`src/rtl/keypad_time_entry.sv`:
```
// Keypad time entry: shifts keypad digits into an M:SS buffer, validates it
// on start, loads it into the downstream timer digit chain with a one-cycle
// active-low load, then keeps the chain enabled until it reports zero or the
// user cancels.
module keypad_time_entry #(
  parameter int MAX_DIGITS   = 3,
  parameter int SEC_TENS_MAX = 5
) (
  input  logic       clk,
  input  logic       clr,
  input  logic       key_valid,
  input  logic [3:0] key_digit,
  input  logic       start,
  input  logic       cancel,
  input  logic       timer_zero,
  output logic [3:0] sec_ones,
  output logic [3:0] sec_tens,
  output logic [3:0] min_ones,
  output logic       loadn,
  output logic       timer_en,
  output logic       busy,
  output logic [1:0] digit_count,
  output logic       err,
  output logic       done,
  output logic       stop
);

  typedef enum logic [1:0] {IDLE, ENTRY, LOAD, RUN} state_t;

  localparam logic [1:0] MAX_CNT  = 2'(MAX_DIGITS);
  localparam logic [3:0] TENS_MAX = 4'(SEC_TENS_MAX);

  state_t     state_reg, state_next;
  logic [3:0] ones_reg, ones_next;
  logic [3:0] tens_reg, tens_next;
  logic [3:0] min_reg, min_next;
  logic [1:0] count_reg, count_next;
  logic       err_reg, err_next;
  logic       done_reg, done_next;
  logic       stop_reg, stop_next;
  // High during the first RUN cycle, when the chain has only just been loaded
  // and timer_zero still reflects its pre-load contents.
  logic       first_reg, first_next;

  logic key_ok;
  logic start_ok;

  assign key_ok   = key_valid && (key_digit <= 4'd9) && (count_reg < MAX_CNT);
  assign start_ok = (tens_reg <= TENS_MAX) &&
                    ({min_reg, tens_reg, ones_reg} != 12'd0);

  // State register.
  always_ff @(posedge clk or posedge clr) begin
    if (clr) begin
      state_reg <= IDLE;
    end else begin
      state_reg <= state_next;
    end
  end

  // Buffer, digit count, run-start flag and registered pulses.
  always_ff @(posedge clk or posedge clr) begin
    if (clr) begin
      ones_reg  <= 4'd0;
      tens_reg  <= 4'd0;
      min_reg   <= 4'd0;
      count_reg <= 2'd0;
      err_reg   <= 1'b0;
      done_reg  <= 1'b0;
      stop_reg  <= 1'b0;
      first_reg <= 1'b0;
    end else begin
      ones_reg  <= ones_next;
      tens_reg  <= tens_next;
      min_reg   <= min_next;
      count_reg <= count_next;
      err_reg   <= err_next;
      done_reg  <= done_next;
      stop_reg  <= stop_next;
      first_reg <= first_next;
    end
  end

  // Next-state and datapath decisions; cancel beats start beats key_valid.
  always_comb begin
    state_next = state_reg;
    ones_next  = ones_reg;
    tens_next  = tens_reg;
    min_next   = min_reg;
    count_next = count_reg;
    err_next   = 1'b0;
    done_next  = 1'b0;
    stop_next  = 1'b0;
    first_next = 1'b0;
    case (state_reg)
      IDLE, ENTRY: begin
        if (cancel) begin
          ones_next  = 4'd0;
          tens_next  = 4'd0;
          min_next   = 4'd0;
          count_next = 2'd0;
          state_next = IDLE;
        end else if (start) begin
          if (state_reg == IDLE || !start_ok) begin
            err_next = 1'b1;
          end else begin
            state_next = LOAD;
          end
        end else if (key_ok) begin
          min_next   = tens_reg;
          tens_next  = ones_reg;
          ones_next  = key_digit;
          count_next = count_reg + 2'd1;
          state_next = ENTRY;
        end
      end
      LOAD: begin
        state_next = RUN;
        first_next = 1'b1;
      end
      RUN: begin
        if (cancel || (timer_zero && !first_reg)) begin
          stop_next  = cancel;
          done_next  = !cancel;
          ones_next  = 4'd0;
          tens_next  = 4'd0;
          min_next   = 4'd0;
          count_next = 2'd0;
          state_next = IDLE;
        end
      end
      default: state_next = IDLE;
    endcase
  end

  // Chain control decoded purely from the state flops.
  always_comb begin
    loadn    = (state_reg != LOAD);
    timer_en = (state_reg == LOAD) || (state_reg == RUN);
    busy     = (state_reg == LOAD) || (state_reg == RUN);
  end

  assign sec_ones    = ones_reg;
  assign sec_tens    = tens_reg;
  assign min_ones    = min_reg;
  assign digit_count = count_reg;
  assign err         = err_reg;
  assign done        = done_reg;
  assign stop        = stop_reg;

endmodule

```
`config.mk`:
```
export PLATFORM = asap7
export DESIGN_NAME = keypad_time_entry
export DESIGN_NICKNAME = d
export VERILOG_FILES = /design/src/rtl/keypad_time_entry.sv
export SDC_FILE = /design/constraint.sdc
export NUM_CORES = 1
export LEC_CHECK = 0
export ABC_AREA = 1
export BUFFER_PORTS_ARGS = -buffer_cell BUFx4_ASAP7_75t_R
export CORE_MARGIN = 0.5
export CORE_UTILIZATION = 55
export CORNER = TC
export CTS_CLUSTER_SIZE = 28
export DETAILED_ROUTE_END_ITERATION = 8
export GPL_ROUTABILITY_DRIVEN = 0
export GPL_TIMING_DRIVEN = 0
export PLACE_DENSITY_LB_ADDON = 0.2
export SYNTH_ARGS = -nofsm -noshare
export SYNTH_HDL_FRONTEND = slang
export SYNTH_SLANG_ARGS = --single-unit
```
`constraint.sdc`:
```
# times in ps, capacitances in fF
create_clock -name clk -period 430 [get_ports clk]
set_input_delay 43 -clock clk [delete_from_list [all_inputs] [get_ports clk]]
set_output_delay 43 -clock clk [all_outputs]
set_load 10 [all_outputs]
```
`asap7_excerpts/config.mk`:
```
# Some lines of asap7/config.mk
# The design's config.mk overrides what is set with ?=.
export DONT_USE_CELLS          = *x1p*_ASAP7* *xp*_ASAP7*
export DONT_USE_CELLS          += SDF* ICG*
export MIN_ROUTING_LAYER       ?= M2
export MIN_CLK_ROUTING_LAYER   ?= M4
export MAX_ROUTING_LAYER       ?= M7
```
`asap7_excerpts/tech.lef`:
```
# Some lines of asap7/lef/asap7_tech_1x_201209.lef
LAYER M2
  TYPE ROUTING ;
  DIRECTION HORIZONTAL ;
  WIDTH 0.018 ;
  PITCH 0.045 0.036 ;
END M2
LAYER M3
  TYPE ROUTING ;
  DIRECTION VERTICAL ;
  PITCH 0.036 ;
  WIDTH 0.018 ;
END M3
LAYER M4
  TYPE ROUTING ;
  DIRECTION HORIZONTAL ;
  PITCH 0.048 ;
  WIDTH 0.024 ;
END M4
LAYER M5
  TYPE ROUTING ;
  DIRECTION VERTICAL ;
  PITCH 0.048 ;
  WIDTH 0.024 ;
END M5
LAYER M6
  TYPE ROUTING ;
  DIRECTION HORIZONTAL ;
  PITCH 0.064 ;
  WIDTH 0.032 ;
END M6
LAYER M7
  TYPE ROUTING ;
  DIRECTION VERTICAL ;
  PITCH 0.064 ;
  WIDTH 0.032 ;
  TYPE ROUTING ;
  DIRECTION VERTICAL ;
END M7
# Some lines of asap7/lef/asap7sc7p5t_28_R_1x_220121a.lef
SITE asap7sc7p5t
  CLASS CORE ;
  SIZE 0.054 BY 0.270 ;
END asap7sc7p5t
```
`asap7_excerpts/setRC.tcl`:
```
# Some lines of asap7/setRC.tcl
# kohm/um and fF/um, for estimates until the routed wires are extracted.
set_layer_rc -layer M2 -resistance 4.62311E-02 -capacitance 1.84542E-01
set_layer_rc -layer M3 -resistance 3.63251E-02 -capacitance 1.53955E-01
set_layer_rc -layer M4 -resistance 2.03083E-02 -capacitance 1.89434E-01
set_layer_rc -layer M5 -resistance 1.93005E-02 -capacitance 1.71593E-01
set_layer_rc -layer M6 -resistance 1.18619E-02 -capacitance 1.76146E-01
set_layer_rc -layer M7 -resistance 1.25311E-02 -capacitance 1.47030E-01
set_wire_rc -signal -resistance 3.23151E-02 -capacitance 1.73323E-01
set_wire_rc -clock -resistance 5.13971E-02 -capacitance 1.44549E-01
```
`asap7_excerpts/cells.lib`:
```
/* An excerpt, not the whole library; the values are those that the flow read. It holds, for a
   selection of cell families, the type with the most total area after synthesis (run 1). It also
   covers part of the worst setup path after layout (run 1). Delay tables are given for some arcs of
   that path. Units and nominal conditions, the same in each file, are given once. Everything else
   is left out. */
/* asap7/lib/NLDM/asap7sc7p5t_INVBUF_RVT_TT_nldm_220122.lib.gz */
library (asap7sc7p5t_INVBUF_RVT_TT_nldm_211120) {
  delay_model : table_lookup;
  capacitive_load_unit (1,ff);
  leakage_power_unit : "1pW";
  time_unit : "1ps";
  voltage_unit : "1V";
  nom_temperature : 25;
  nom_voltage : 0.7;
  operating_conditions (PVT_0P7V_25C) {
    process : 1;
    temperature : 25;
    voltage : 0.7;
  }
  lu_table_template (delay_template_7x7_x1) {
    variable_1 : input_net_transition;
    variable_2 : total_output_net_capacitance;
  }
  cell (BUFx2_ASAP7_75t_R) {
    area : 0.0729;
    pin (Y) {
      direction : output;
      function : "A";
      timing () {
        related_pin : "A";
        timing_sense : positive_unate;
        timing_type : combinational;
        cell_rise (delay_template_7x7_x1) {
          index_1 ("5, 10, 20, 40, 80, 160, 320");
          index_2 ("1.44, 2.88, 5.76, 11.52, 23.04, 46.08, 92.16");
          values ( \
            "17.1391, 20.4947, 26.5415, 38.1179, 60.9729, 106.576, 197.685", \
            "18.9382, 22.2233, 28.3809, 39.8884, 62.7182, 108.327, 199.436", \
            "22.2077, 25.515, 31.5351, 43.0399, 65.9169, 111.526, 202.637", \
            "27.6291, 31.04, 37.1229, 48.6769, 71.4952, 117.088, 208.215", \
            "34.9755, 38.488, 44.615, 56.2311, 79.1033, 124.755, 215.846", \
            "44.65, 48.4698, 54.6971, 66.3408, 89.2373, 135.164, 226.117", \
            "56.8816, 61.3067, 67.9985, 79.7046, 102.412, 148.057, 239.265" \
          );
        }
      }
    }
    pin (A) {
      direction : input;
      capacitance : 0.534279;
      rise_capacitance : 0.534279;
      fall_capacitance : 0.53423;
    }
  }
  cell (INVx1_ASAP7_75t_R) {
    area : 0.04374;
    leakage_power () {
      value : 51.1588;
    }
    pin (Y) {
      direction : output;
      function : "!A";
    }
    pin (A) {
      direction : input;
      capacitance : 0.619928;
      rise_capacitance : 0.619928;
      fall_capacitance : 0.619647;
    }
  }
}
/* asap7/lib/NLDM/asap7sc7p5t_OA_RVT_TT_nldm_211120.lib.gz */
library (asap7sc7p5t_OA_RVT_TT_nldm_211120) {
  cell (OAI21x1_ASAP7_75t_R) {
    area : 0.11664;
    leakage_power () {
      value : 140.085;
    }
    pin (Y) {
      direction : output;
      function : "(!A1 * !A2) + (!B)";
    }
    pin (A1) {
      direction : input;
      capacitance : 1.1124;
      rise_capacitance : 1.1124;
      fall_capacitance : 1.09705;
    }
    pin (A2) {
      direction : input;
      capacitance : 0.952497;
      rise_capacitance : 0.952497;
      fall_capacitance : 0.952422;
    }
    pin (B) {
      direction : input;
      capacitance : 1.25069;
      rise_capacitance : 1.24855;
      fall_capacitance : 1.25069;
    }
  }
}
/* asap7/lib/NLDM/asap7sc7p5t_SEQ_RVT_TT_nldm_220123.lib */
library (asap7sc7p5t_SEQ_RVT_TT_nldm_220123) {
  cell (DFFASRHQNx1_ASAP7_75t_R) {
    area : 0.37908;
    leakage_power () {
      value : 288.555;
    }
    pin (QN) {
      direction : output;
      function : "IQN";
    }
    pin (CLK) {
      direction : input;
      capacitance : 0.462899;
      rise_capacitance : 0.462899;
      fall_capacitance : 0.461096;
    }
    pin (D) {
      direction : input;
      capacitance : 0.561679;
      rise_capacitance : 0.561679;
      fall_capacitance : 0.558755;
    }
    pin (RESETN) {
      direction : input;
      capacitance : 0.73979;
      rise_capacitance : 0.73979;
      fall_capacitance : 0.737324;
    }
    pin (SETN) {
      direction : input;
      capacitance : 1.07945;
      rise_capacitance : 1.07724;
      fall_capacitance : 1.07945;
    }
    ff (IQN,IQNN) {
      clear : "!SETN";
      clocked_on : "CLK";
      next_state : "!D";
      preset : "!RESETN";
    }
  }
}
/* asap7/lib/NLDM/asap7sc7p5t_SIMPLE_RVT_TT_nldm_211120.lib.gz */
library (asap7sc7p5t_SIMPLE_RVT_TT_nldm_211120) {
  lu_table_template (delay_template_7x7_x1) {
    variable_1 : input_net_transition;
    variable_2 : total_output_net_capacitance;
  }
  cell (NAND2x1_ASAP7_75t_R) {
    area : 0.08748;
    leakage_power () {
      value : 91.2355;
    }
    pin (Y) {
      direction : output;
      function : "(!A) + (!B)";
    }
    pin (A) {
      direction : input;
      capacitance : 0.990183;
      rise_capacitance : 0.990183;
      fall_capacitance : 0.953971;
    }
    pin (B) {
      direction : input;
      capacitance : 0.990331;
      rise_capacitance : 0.988843;
      fall_capacitance : 0.990331;
    }
  }
  cell (NOR3x1_ASAP7_75t_R) {
    area : 0.16038;
    pin (Y) {
      direction : output;
      function : "(!A * !B * !C)";
      timing () {
        related_pin : "A";
        timing_sense : negative_unate;
        timing_type : combinational;
        cell_rise (delay_template_7x7_x1) {
          index_1 ("5, 10, 20, 40, 80, 160, 320");
          index_2 ("0.72, 1.44, 2.88, 5.76, 11.52, 23.04, 46.08");
          values ( \
            "9.16335, 12.1511, 17.9547, 29.3781, 52.065, 97.3606, 187.897", \
            "10.5101, 13.5807, 19.3412, 30.7649, 53.4824, 98.907, 189.459", \
            "12.9069, 16.4381, 22.2232, 33.7218, 56.4033, 101.599, 192.197", \
            "16.1271, 20.5141, 27.8923, 39.7806, 62.6115, 107.733, 198.348", \
            "19.8999, 25.8992, 35.5228, 50.9771, 74.9827, 120.392, 210.47", \
            "24.4342, 32.3334, 45.0442, 65.5343, 96.9772, 145.928, 235.709", \
            "29.2858, 39.3815, 56.4138, 83.6451, 125.301, 188.276, 287.011" \
          );
        }
      }
    }
    pin (A) {
      direction : input;
      capacitance : 1.31584;
      rise_capacitance : 1.31584;
      fall_capacitance : 1.31276;
    }
    pin (B) {
      direction : input;
      capacitance : 1.27821;
      rise_capacitance : 1.22697;
      fall_capacitance : 1.27821;
    }
    pin (C) {
      direction : input;
      capacitance : 1.2352;
      rise_capacitance : 1.17855;
      fall_capacitance : 1.2352;
    }
  }
}
```
# Cells and area after synthesis (run 1), for the excerpt's cell types
[synth_cell_usage]
columns = ["cell", "n", "total_area_um2"]
rows = [
  ["DFFASRHQNx1", 20, 7.582],
  ["OAI21x1", 33, 3.849],
  ["NAND2x1", 24, 2.100],
  ["INVx1", 24, 1.050],
  ["BUFx2", 3, 0.219],
  ["NOR3x1", 1, 0.160],
  ["types not in the excerpt (19)", 31, 3.791],
  ["all cells", 136, 18.750],
]

# Slew, load and delay along the final worst setup path (run 1)
# With extracted wires. A load is pins plus wire; the timer also models wire resistance, so a delay can differ from the table's value at that load.
[layout_launch]
kind = "reg2reg"
launch_clk_at_ps = 44.9
[layout_arcs]
columns = ["cell", "pins", "edge_in_out", "input_wire_delay_ps", "input_transition_ps", "output_load_fF", "arc_delay_ps", "t_out_ps"]
rows = [
  ["DFFASRHQNx1", "CLK to QN", "rise to fall", 0.0, 31.1, 3.99, 80.5, 125.4],
  ["OAI21x1", "A1 to Y", "fall to rise", 0.2, 46.9, 1.42, 24.6, 150.3],
  ["NOR2x1", "A to Y", "rise to fall", 0.2, 28.1, 2.58, 22.8, 173.2],
  ["NOR3x1", "A to Y", "fall to rise", 0.3, 26.3, 7.26, 41.2, 214.8],
  ["BUFx2", "A to Y", "rise to rise", 0.5, 73.1, 11.63, 53.5, 268.7],
  ["OAI21x1", "A2 to Y", "rise to fall", 3.5, 59.8, 1.41, 19.1, 291.4],
  ["OAI21x1", "B to Y", "fall to rise", 0.1, 21.3, 0.73, 10.3, 301.8],
]
[layout_capture]
t_arrival_ps = 301.9
t_required_ps = 459.0
setup_slack_ps = 157.1

==> flow_summary.ini, run 1 <==
[status]
status = complete, no violations

[pwr]
power.internal_uw = 171
pwr-share-seq_pct = 22.1
p_sw_share_pct = 57.4
ir_drop_mv = 9.06
p_sw_uw = 230
power.leakage_nw = 17.5
power_frac_comb_pct = 72.2
p_clk_share_pct = 5.8
power.density_nw_per_um2 = 16700

[logic_synthesis]
seq_area_frac_synth_pct = 40.4
ys_ff_latch = 20
synth.distinct_cells = 25
postSynthAreaPerCell_um2 = 0.138
synthCells = 136
yosys_warnings = 1
syn-cell-area_um2 = 18.8

[clock_tree]
clk_latency_ps = 46
clk_pin_slew_ps = 33
cts-buffers-inserted = 3
clock_sinks = 20
hold_buffers = 0
clock-root-buffer = BUFx2
tritoncts = built
post_cts_resized = 0
h-tree-depth = 1
cts_setup_buffers = 0
clock_path_buffers = 2

[worst_setup_path]
max_stage_delay_ps = 81
path_delay_family = flip-flops
cp_num_buf_inv = 1
crit_chain = OAI21x1 > NOR2x1 > NOR3x1 > BUFx2 > OAI21x1 > OAI21x1
start_kind = flip-flop
cpMaxStageDelayCell = DFFASRHQNx1
crit_path_end_kind = flip-flop
cp_max_fo = 10
path_class = flip-flop to flip-flop
crit_top_cell = OAI21x1
cp.required_ps = 459
critical_path_arrival_ps = 302

[floorplan]
core_um2 = 32.8
initial_core_util_pct = 57.2
dieArea_um2 = 46.8
die_h_um = 6.84
row_count = 21
die_x_um = 6.84
pin_count = 30

[sta]
fmax_ghz = 3.66
setup_viol = 0
rsz0062_at_grt = no
tightest_slew_ps = 169
maxSlewHeadroom_pct = 47.1
fin_crit_ps = 273
fin_ws_ps = 157
skew_ps = 3.93
final.setup.tns_ps = 0
hold_viol = 0
final_max_slew_viol_count = 0
fin_crit_sh_pct = 63.5

[grt]
grt_max_degree = 21
grt_overflow = 0
track_usage_pct = 9.64
grt_pass1_wl_um = 534
first_global_vias = 1220

[place]
io_buffers = 29
dp_hpwl_um = 253
post-place-ws_ps = 157

[final_layout]
synthToLayoutAreaGrowth_pct = 27.9
nFillCells = 169
layout_commonest_cell = OAI21x1
drive_gt1_share_pct = 27.8
nets = 199
antennaDiodeCount = 0
layout_common_cells = OAI21x1 (33), BUFx4 (30), INVx1 (24), NAND2x1 (24)

[detailed_routing]
viasPerCell = 5.65
ant_nets = 0
drc = 0
num_vias = 1293
postRouteWirelength_um = 315
post_drt_wl_per_cell_um = 1.38
first_pass_iters = 3
drt_iter0_drc = 34

[flow_run]
maxCapViolCount = 0

[min_path]
min_path_type = input pin to flip-flop
==> routing by layer <==
layer  wire length [um]  share of wire [%]  vias to the layer above  global-route usage (%)
M3                  169                 54                       70                    20.2
M5                   11                3.5                        0                    3.40
M6                    0                  0                        0                       0
M1                    -                  -                      498                       -
M4                   25                7.9                       18                    2.01
M7                    0                  0                        -                       0
M2                  108                 34                      707                    21.7
==> final timing paths <==
path | startpoint | to | slack (ps) | cells past startpoint
worst max-delay path | digit_count[0] | min_ones[3] | 157 | 6
worst min-delay path | timer_zero | done | 20 | 2
worst max register to register | digit_count[0] | min_ones[3] | 157 | 6
worst min register to register | first_reg | done | 69 | 1
max in group asynchronous | clr | digit_count[1] | 357 | 2
min in group asynchronous | clr | err | 40 | 2
==> power groups by stage <==
stage / clock, mW / sequential, mW / combinational, mW
4_1_cts: 0.0239 / 0.0886 / 0.291
6_report: 0.0231 / 0.0885 / 0.290
2_1_floorplan: 0 / 0.0885 / 0.239
3_5_place_dp: 0 / 0.0904 / 0.290
5_1_grt: 0.0256 / 0.0898 / 0.300
3_3_place_gp: 0 / 0.0897 / 0.287
==> kinds of logic after synthesis <==
logic type / count (synthesis) / share of synthesized area [%]
AOI/OAI and AO/OA: 38 / 23.6
xor gates and xnor gates: 1 / 0.855
buffers and inverters: 35 / 11.6
DFF: 20 / 40.4
other: 1 / 0.233
and+or+nand+nor: 41 / 23.3
==> metrics by stage <==
step	hold WS (ps)	utilization, %	cells	power (mW)	cell area (um2)
after detailed placement	71.8	72.5	226	0.380	23.8
after global placement	65.3	72.5	226	0.377	23.8
after floorplan	46.8	-	155	0.327	19.6
final	19.8	73.2	229	0.401	24.0
after CTS	18.2	73.2	229	0.403	24.0
after global routing	16.0	73.2	229	0.415	24.0
==> layout make-up <==
class,instances,area [um2],share of cell area (%)
multi-input combinational,80,8.95,37.3
buffer,6,0.729,3.04
timing repair buffer,29,2.96,12.3
sequential,20,7.58,31.6
inverter,29,1.44,6.02
tie,20,0.875,3.65
clock buffer,3,0.219,0.912
tap,42,1.22,5.11
==> cells in the mapped netlist, drive strengths merged <==
| cell type | count | area, um2 |
|---|---|---|
| NAND3 | 2 | 0.452 |
| TIEHI | 1 | 0.0437 |
| AOI21 | 5 | 0.583 |
| AND2 | 1 | 0.0875 |
| XOR2 | 1 | 0.160 |
| AND4 | 1 | 0.102 |
| DFFASRHQN | 20 | 7.58 |
| OAI21 | 33 | 3.85 |
| INV | 29 | 1.44 |
| NOR3 | 1 | 0.160 |
| BUF | 6 | 0.729 |
| NAND2 | 25 | 2.25 |
| NOR2 | 9 | 1.02 |
| OR3 | 1 | 0.0875 |
| AND3 | 1 | 0.204 |
==> worst reg2reg max path: stages, from the launching register on <==
cell	delay [ps]
DFFASRHQNx1	81
OAI21x1	25
NOR2x1	23
NOR3x1	42
BUFx2	54
OAI21x1	23
OAI21x1	10
Power figures use the tool's default switching activity.
==> run 2: changes to the inputs <==
==> constraint.sdc (replaced) <==
# times in ps, capacitances in fF
create_clock -name clk -period 260 [get_ports clk]
set_input_delay 26 -clock clk [delete_from_list [all_inputs] [get_ports clk]]
set_output_delay 26 -clock clk [all_outputs]
set_load 10 [all_outputs]
==> run 2 against run 1 <==
  * Clock skew increased by 0.41 ps
  * Sequential cell count unchanged
  * Core utilization increased by 0.98 points
  * Largest power group unchanged
  * Critical endpoint is now digit_count[1]
  * Worst setup slack got worse by 150 ps
==> flow_summary.ini, run 2 (same netlist as run 1, synthesis figures left out) <==
[final_layout]
nets = 201
synthToLayoutAreaGrowth_pct = 29.6
drive_gt1_share_pct = 29.1
antennaDiodeCount = 0
layout_commonest_cell = OAI21x1
final_area_um2 = 24.3
layout_common_cells = OAI21x1 (33), BUFx4 (29), INVx1 (24), NAND2x1 (24)

[sta]
setup_viol = 0
fin_crit_sh_pct = 97.4
fin_crit_ps = 253
rsz0062_at_grt = no
maxSlewHeadroom_pct = 46.9
hold_viol = 0
fin_ws_ps = 6.75
fmax_ghz = 3.95
tightest_slew_ps = 170
final_max_slew_viol_count = 0
skew_ps = 4.34

[place]
post-place-ws_ps = -12.8
dpl_cell_area_um2 = 23.8
dp_hpwl_um = 253
io_buffers = 29

[grt]
first_global_vias = 1218
grt_pass1_wl_um = 534
grt_max_degree = 21
grt_overflow = 0
track_usage_pct = 9.62

[detailed_routing]
num_vias = 1308
ant_nets = 0
post_drt_wl_per_cell_um = 1.39
drt_iter0_drc = 33
first_pass_iters = 3
viasPerCell = 5.66
postRouteWirelength_um = 320
drc = 0

[flow_run]
maxCapViolCount = 0

[floorplan]
pin_count = 30
dieArea_um2 = 46.8
die_h_um = 6.84
initial_core_util_pct = 57.2
row_count = 21
core_um2 = 32.8
die_x_um = 6.84

[min_path]
min_from = key_digit[0]
min_path_type = input pin to flip-flop
hold_depth = 3

[worst_setup_path]
reg2regPathDepth = 8
critical_path_arrival_ps = 281
crit_top_cell = NOR2x2
crit_path_end_kind = flip-flop
cp_max_fo = 10
rr_startpoint = state_reg[1]
startpoint = state_reg[1]
start_kind = flip-flop
max_stage_delay_ps = 66
crit_chain = BUFx6f > AND3x4 > NOR2x2 > NAND2x2 > NOR2x2 > INVx4 > BUFx12f > OAI21x1
cp.required_ps = 288
path_class = flip-flop to flip-flop
cpMaxStageDelayCell = DFFASRHQNx1

[clock_tree]
clock-root-buffer = BUFx2
clk_latency_ps = 46
clock_sinks = 20
cts-buffers-inserted = 3
clock_path_buffers = 2
tritoncts = built
h-tree-depth = 1
clk_pin_slew_ps = 34

[status]
status = complete, no violations

[pwr]
ir_drop_mv = 15.5
power.leakage_nw = 17.8
power.density_nw_per_um2 = 27600
run 2: cell count changes in the layout (fill, tap and decap cells not counted), sizes merged:
cell  previous run  this run
BUF             38        40
run 2: worst max-delay path, delay by kind of cell, from the launching register on:
kind | cells | cell delay [ps]
AO/OA/AOI/OAI | 1 | 13
buffers and inverters | 3 | 66
flip-flops | 1 | 66
AND/OR/NAND/NOR | 4 | 85
run 2: where the power goes:
part	internal [mW]	switching [mW]	total, mW
Sequential	0.119	0.0271	0.146
Combinational	0.155	0.331	0.487
Clock	0.0121	0.0266	0.0387
run 2: what timing repair did:
action / 4_1_cts / 5_1_grt
endpoints found under the hold margin: 0 / 1
hold buffers: 0 / 1
setup buffers: 0 / 1
setup endpoints to repair: 10 / 11
gates resized for setup: 2 / 1
run 2: cell type report:
cell class | instances | area [um2]
multi-input combinational | 80 | 9.08
clock buffer | 3 | 0.219
inverter | 29 | 1.44
timing repair buffer | 31 | 3.12
tap | 42 | 1.22
fill | 163 | 8.46
tie | 20 | 0.875
buffer | 6 | 0.758
sequential | 20 | 7.58
run 2: per-stage QoR:
| stage | setup TNS (ps) | hold WS [ps] | power, mW | std cells | utilization [%] |
|---|---|---|---|---|---|
| 2_1_floorplan | 0 | 29.8 | 0.541 | 155 | - |
| 4_1_cts | 0 | 1.20 | 0.670 | 229 | 73.7 |
| 3_5_place_dp | -105 | 58.6 | 0.629 | 226 | 72.5 |
| 3_3_place_gp | -60.0 | 56.1 | 0.623 | 226 | 72.5 |
| 6_report | 0 | 3.59 | 0.671 | 231 | 74.2 |
| 5_1_grt | 0 | 0.827 | 0.694 | 231 | 74.2 |
run 2: path summary, 6_finish.rpt:
path / endpoint / slack [ps]
worst max-delay path: digit_count[1] / 7
worst min-delay path: sec_ones[0] / 4
worst max register to register: digit_count[1] / 7
worst min register to register: sec_ones[1] / 70
max in group asynchronous: digit_count[1] / 205
min in group asynchronous: err / 22
run 2: per-layer routing:
metal	up-vias	routed length, um	part of all wire [%]	GRT usage, %
M7	-	0	0	0
M5	0	11	3.4	3.40
M1	501	-	-	-
M6	0	0	0	0
M4	18	28	8.8	2.01
M2	708	110	34	21.6
M3	81	170	53	20.2
==> run 3: changes to the inputs <==
--- a/config.mk
+++ b/config.mk
@@ -14,7 +14,7 @@
 export DETAILED_ROUTE_END_ITERATION = 8
 export GPL_ROUTABILITY_DRIVEN = 0
 export GPL_TIMING_DRIVEN = 0
-export PLACE_DENSITY_LB_ADDON = 0.2
+export PLACE_DENSITY_LB_ADDON = 0.05
 export SYNTH_ARGS = -nofsm -noshare
 export SYNTH_HDL_FRONTEND = slang
 export SYNTH_SLANG_ARGS = --single-unit
==> run 3 against run 2 <==
  * Wire length grew 0.94%
  * Worst hold slack got worse by 1.3 ps
  * Final cell count up 2.6%
  * Largest cell class unchanged
  * Highest routed layer unchanged
==> flow_summary.ini, run 3 (same netlist as run 1, synthesis figures left out) <==
[sta]
holdWs_ps = 2.32
hold_viol = 0
fin_crit_sh_pct = 95.9
fin_ws_ps = 10.6
fin_crit_ps = 249
skew_ps = 4.62
final_max_slew_viol_count = 0
rsz0062_at_grt = no
setup_viol = 0
final.setup.tns_ps = 0
maxSlewHeadroom_pct = 47.1
tightest_slew_ps = 169
fmax_ghz = 4.01

[detailed_routing]
ant_nets = 0
first_pass_iters = 2
num_vias = 1303
post_drt_wl_per_cell_um = 1.36
postRouteWirelength_um = 323
drc = 0
drt_iter0_drc = 11
viasPerCell = 5.50

[pwr]
power.density_nw_per_um2 = 28300
p_clk_share_pct = 7.6
p_sw_uw = 391
ir_drop_mv = 18.6
power_frac_comb_pct = 71.9
total_power_uw = 706
power.internal_uw = 315
pwr-share-seq_pct = 20.5
p_sw_share_pct = 55.4
power.leakage_nw = 18.6

[place]
post-place-ws_ps = -10.6
dpl_cell_area_um2 = 23.8
dp_cells = 226
dp_hpwl_um = 255
io_buffers = 29

[worst_setup_path]
start_kind = flip-flop
reg2regPathDepth = 8
path_class = flip-flop to flip-flop
rr_startpoint = state_reg[1]
crit_path_end_kind = flip-flop
cp.required_ps = 290
cp_max_fo = 10
critical_path_arrival_ps = 279
startpoint = state_reg[1]

[floorplan]
row_count = 21
pin_count = 30
core_um2 = 32.8
die_x_um = 6.84
dieArea_um2 = 46.8
die_h_um = 6.84
initial_core_util_pct = 57.2

[final_layout]
utilization_pct = 76.1
antennaDiodeCount = 0
nets = 206
stdcell_count = 237
layout_common_cells = OAI21x1 (33), BUFx4 (29), INVx1 (24), NAND2x1 (24)
drive_gt1_share_pct = 31.3
layout_commonest_cell = OAI21x1
synthToLayoutAreaGrowth_pct = 32.9
final_area_um2 = 24.9

[clock_tree]
clk_latency_ps = 47
tritoncts = built
clk_pin_slew_ps = 36
clock_path_buffers = 2
clock-root-buffer = BUFx2
h-tree-depth = 1
cts-buffers-inserted = 3
clock_sinks = 20

[grt]
track_usage_pct = 9.87
grt_overflow = 0
grt_pass1_wl_um = 543
first_global_vias = 1263
grt_max_degree = 21

[min_path]
hold_depth = 3
min_path_type = input pin to flip-flop
min_from = key_digit[0]

[status]
status = complete, no violations

[flow_run]
maxCapViolCount = 0
-- run 3: cell types whose count changed in the layout (fill, tap and decap cells not counted), sizes merged --
cell and delta:
BUF +6
-- run 3: layer usage --
metal  track usage [%]  wire length (um)
M2                22.9               112
M3                20.4               174
M4                2.20                26
M5                3.10                10
M6                   0                 0
M7                   0                 0
-- run 3: path summary, 6_finish.rpt --
kind	end	slack (ps)
max reg2reg	sec_tens[3]	11
min reg2reg	done	69
max	sec_tens[3]	11
max in group asynchronous	sec_tens[1]	207
min	sec_ones[0]	2
min in group asynchronous	sec_tens[3]	22
-- run 3: power groups by stage --
stage	Clock [mW]	Sequential (mW)	Combinational, mW
final	0.0535	0.145	0.507
after global routing	0.0567	0.147	0.527
after CTS	0.0538	0.146	0.485
after detailed placement	0	0.150	0.480
after global placement	0	0.149	0.475
after floorplan	0	0.146	0.395
-- run 3: repair_timing --
action                                  4_1_cts  5_1_grt
setup buffers                                 1        5
pin swaps                                     0        1
resized for setup                             1        2
endpoints found under the hold margin         1        0
endpoints found under the setup margin       10       11
hold buffers                                  1        0
-- run 3: layout make-up --
cell class | instances | area (um2)
Buffer | 6 | 0.758
Clock buffer | 4 | 0.394
Fill cell | 180 | 7.84
Inverter | 29 | 1.44
Multi-Input combinational cell | 80 | 9.08
Sequential cell | 20 | 7.58
Tap cell | 42 | 1.22
Tie cell | 20 | 0.875
Timing Repair Buffer | 36 | 3.56
-- run 3: worst max-delay path: stages, from the launching register on --
cell         delay, ps
DFFASRHQNx1         65
BUFx6f              26
NOR2x2              19
NAND3x2             24
NAND2x2             20
NOR2x2              19
INVx4               16
BUFx12f             23
OAI21x1             14
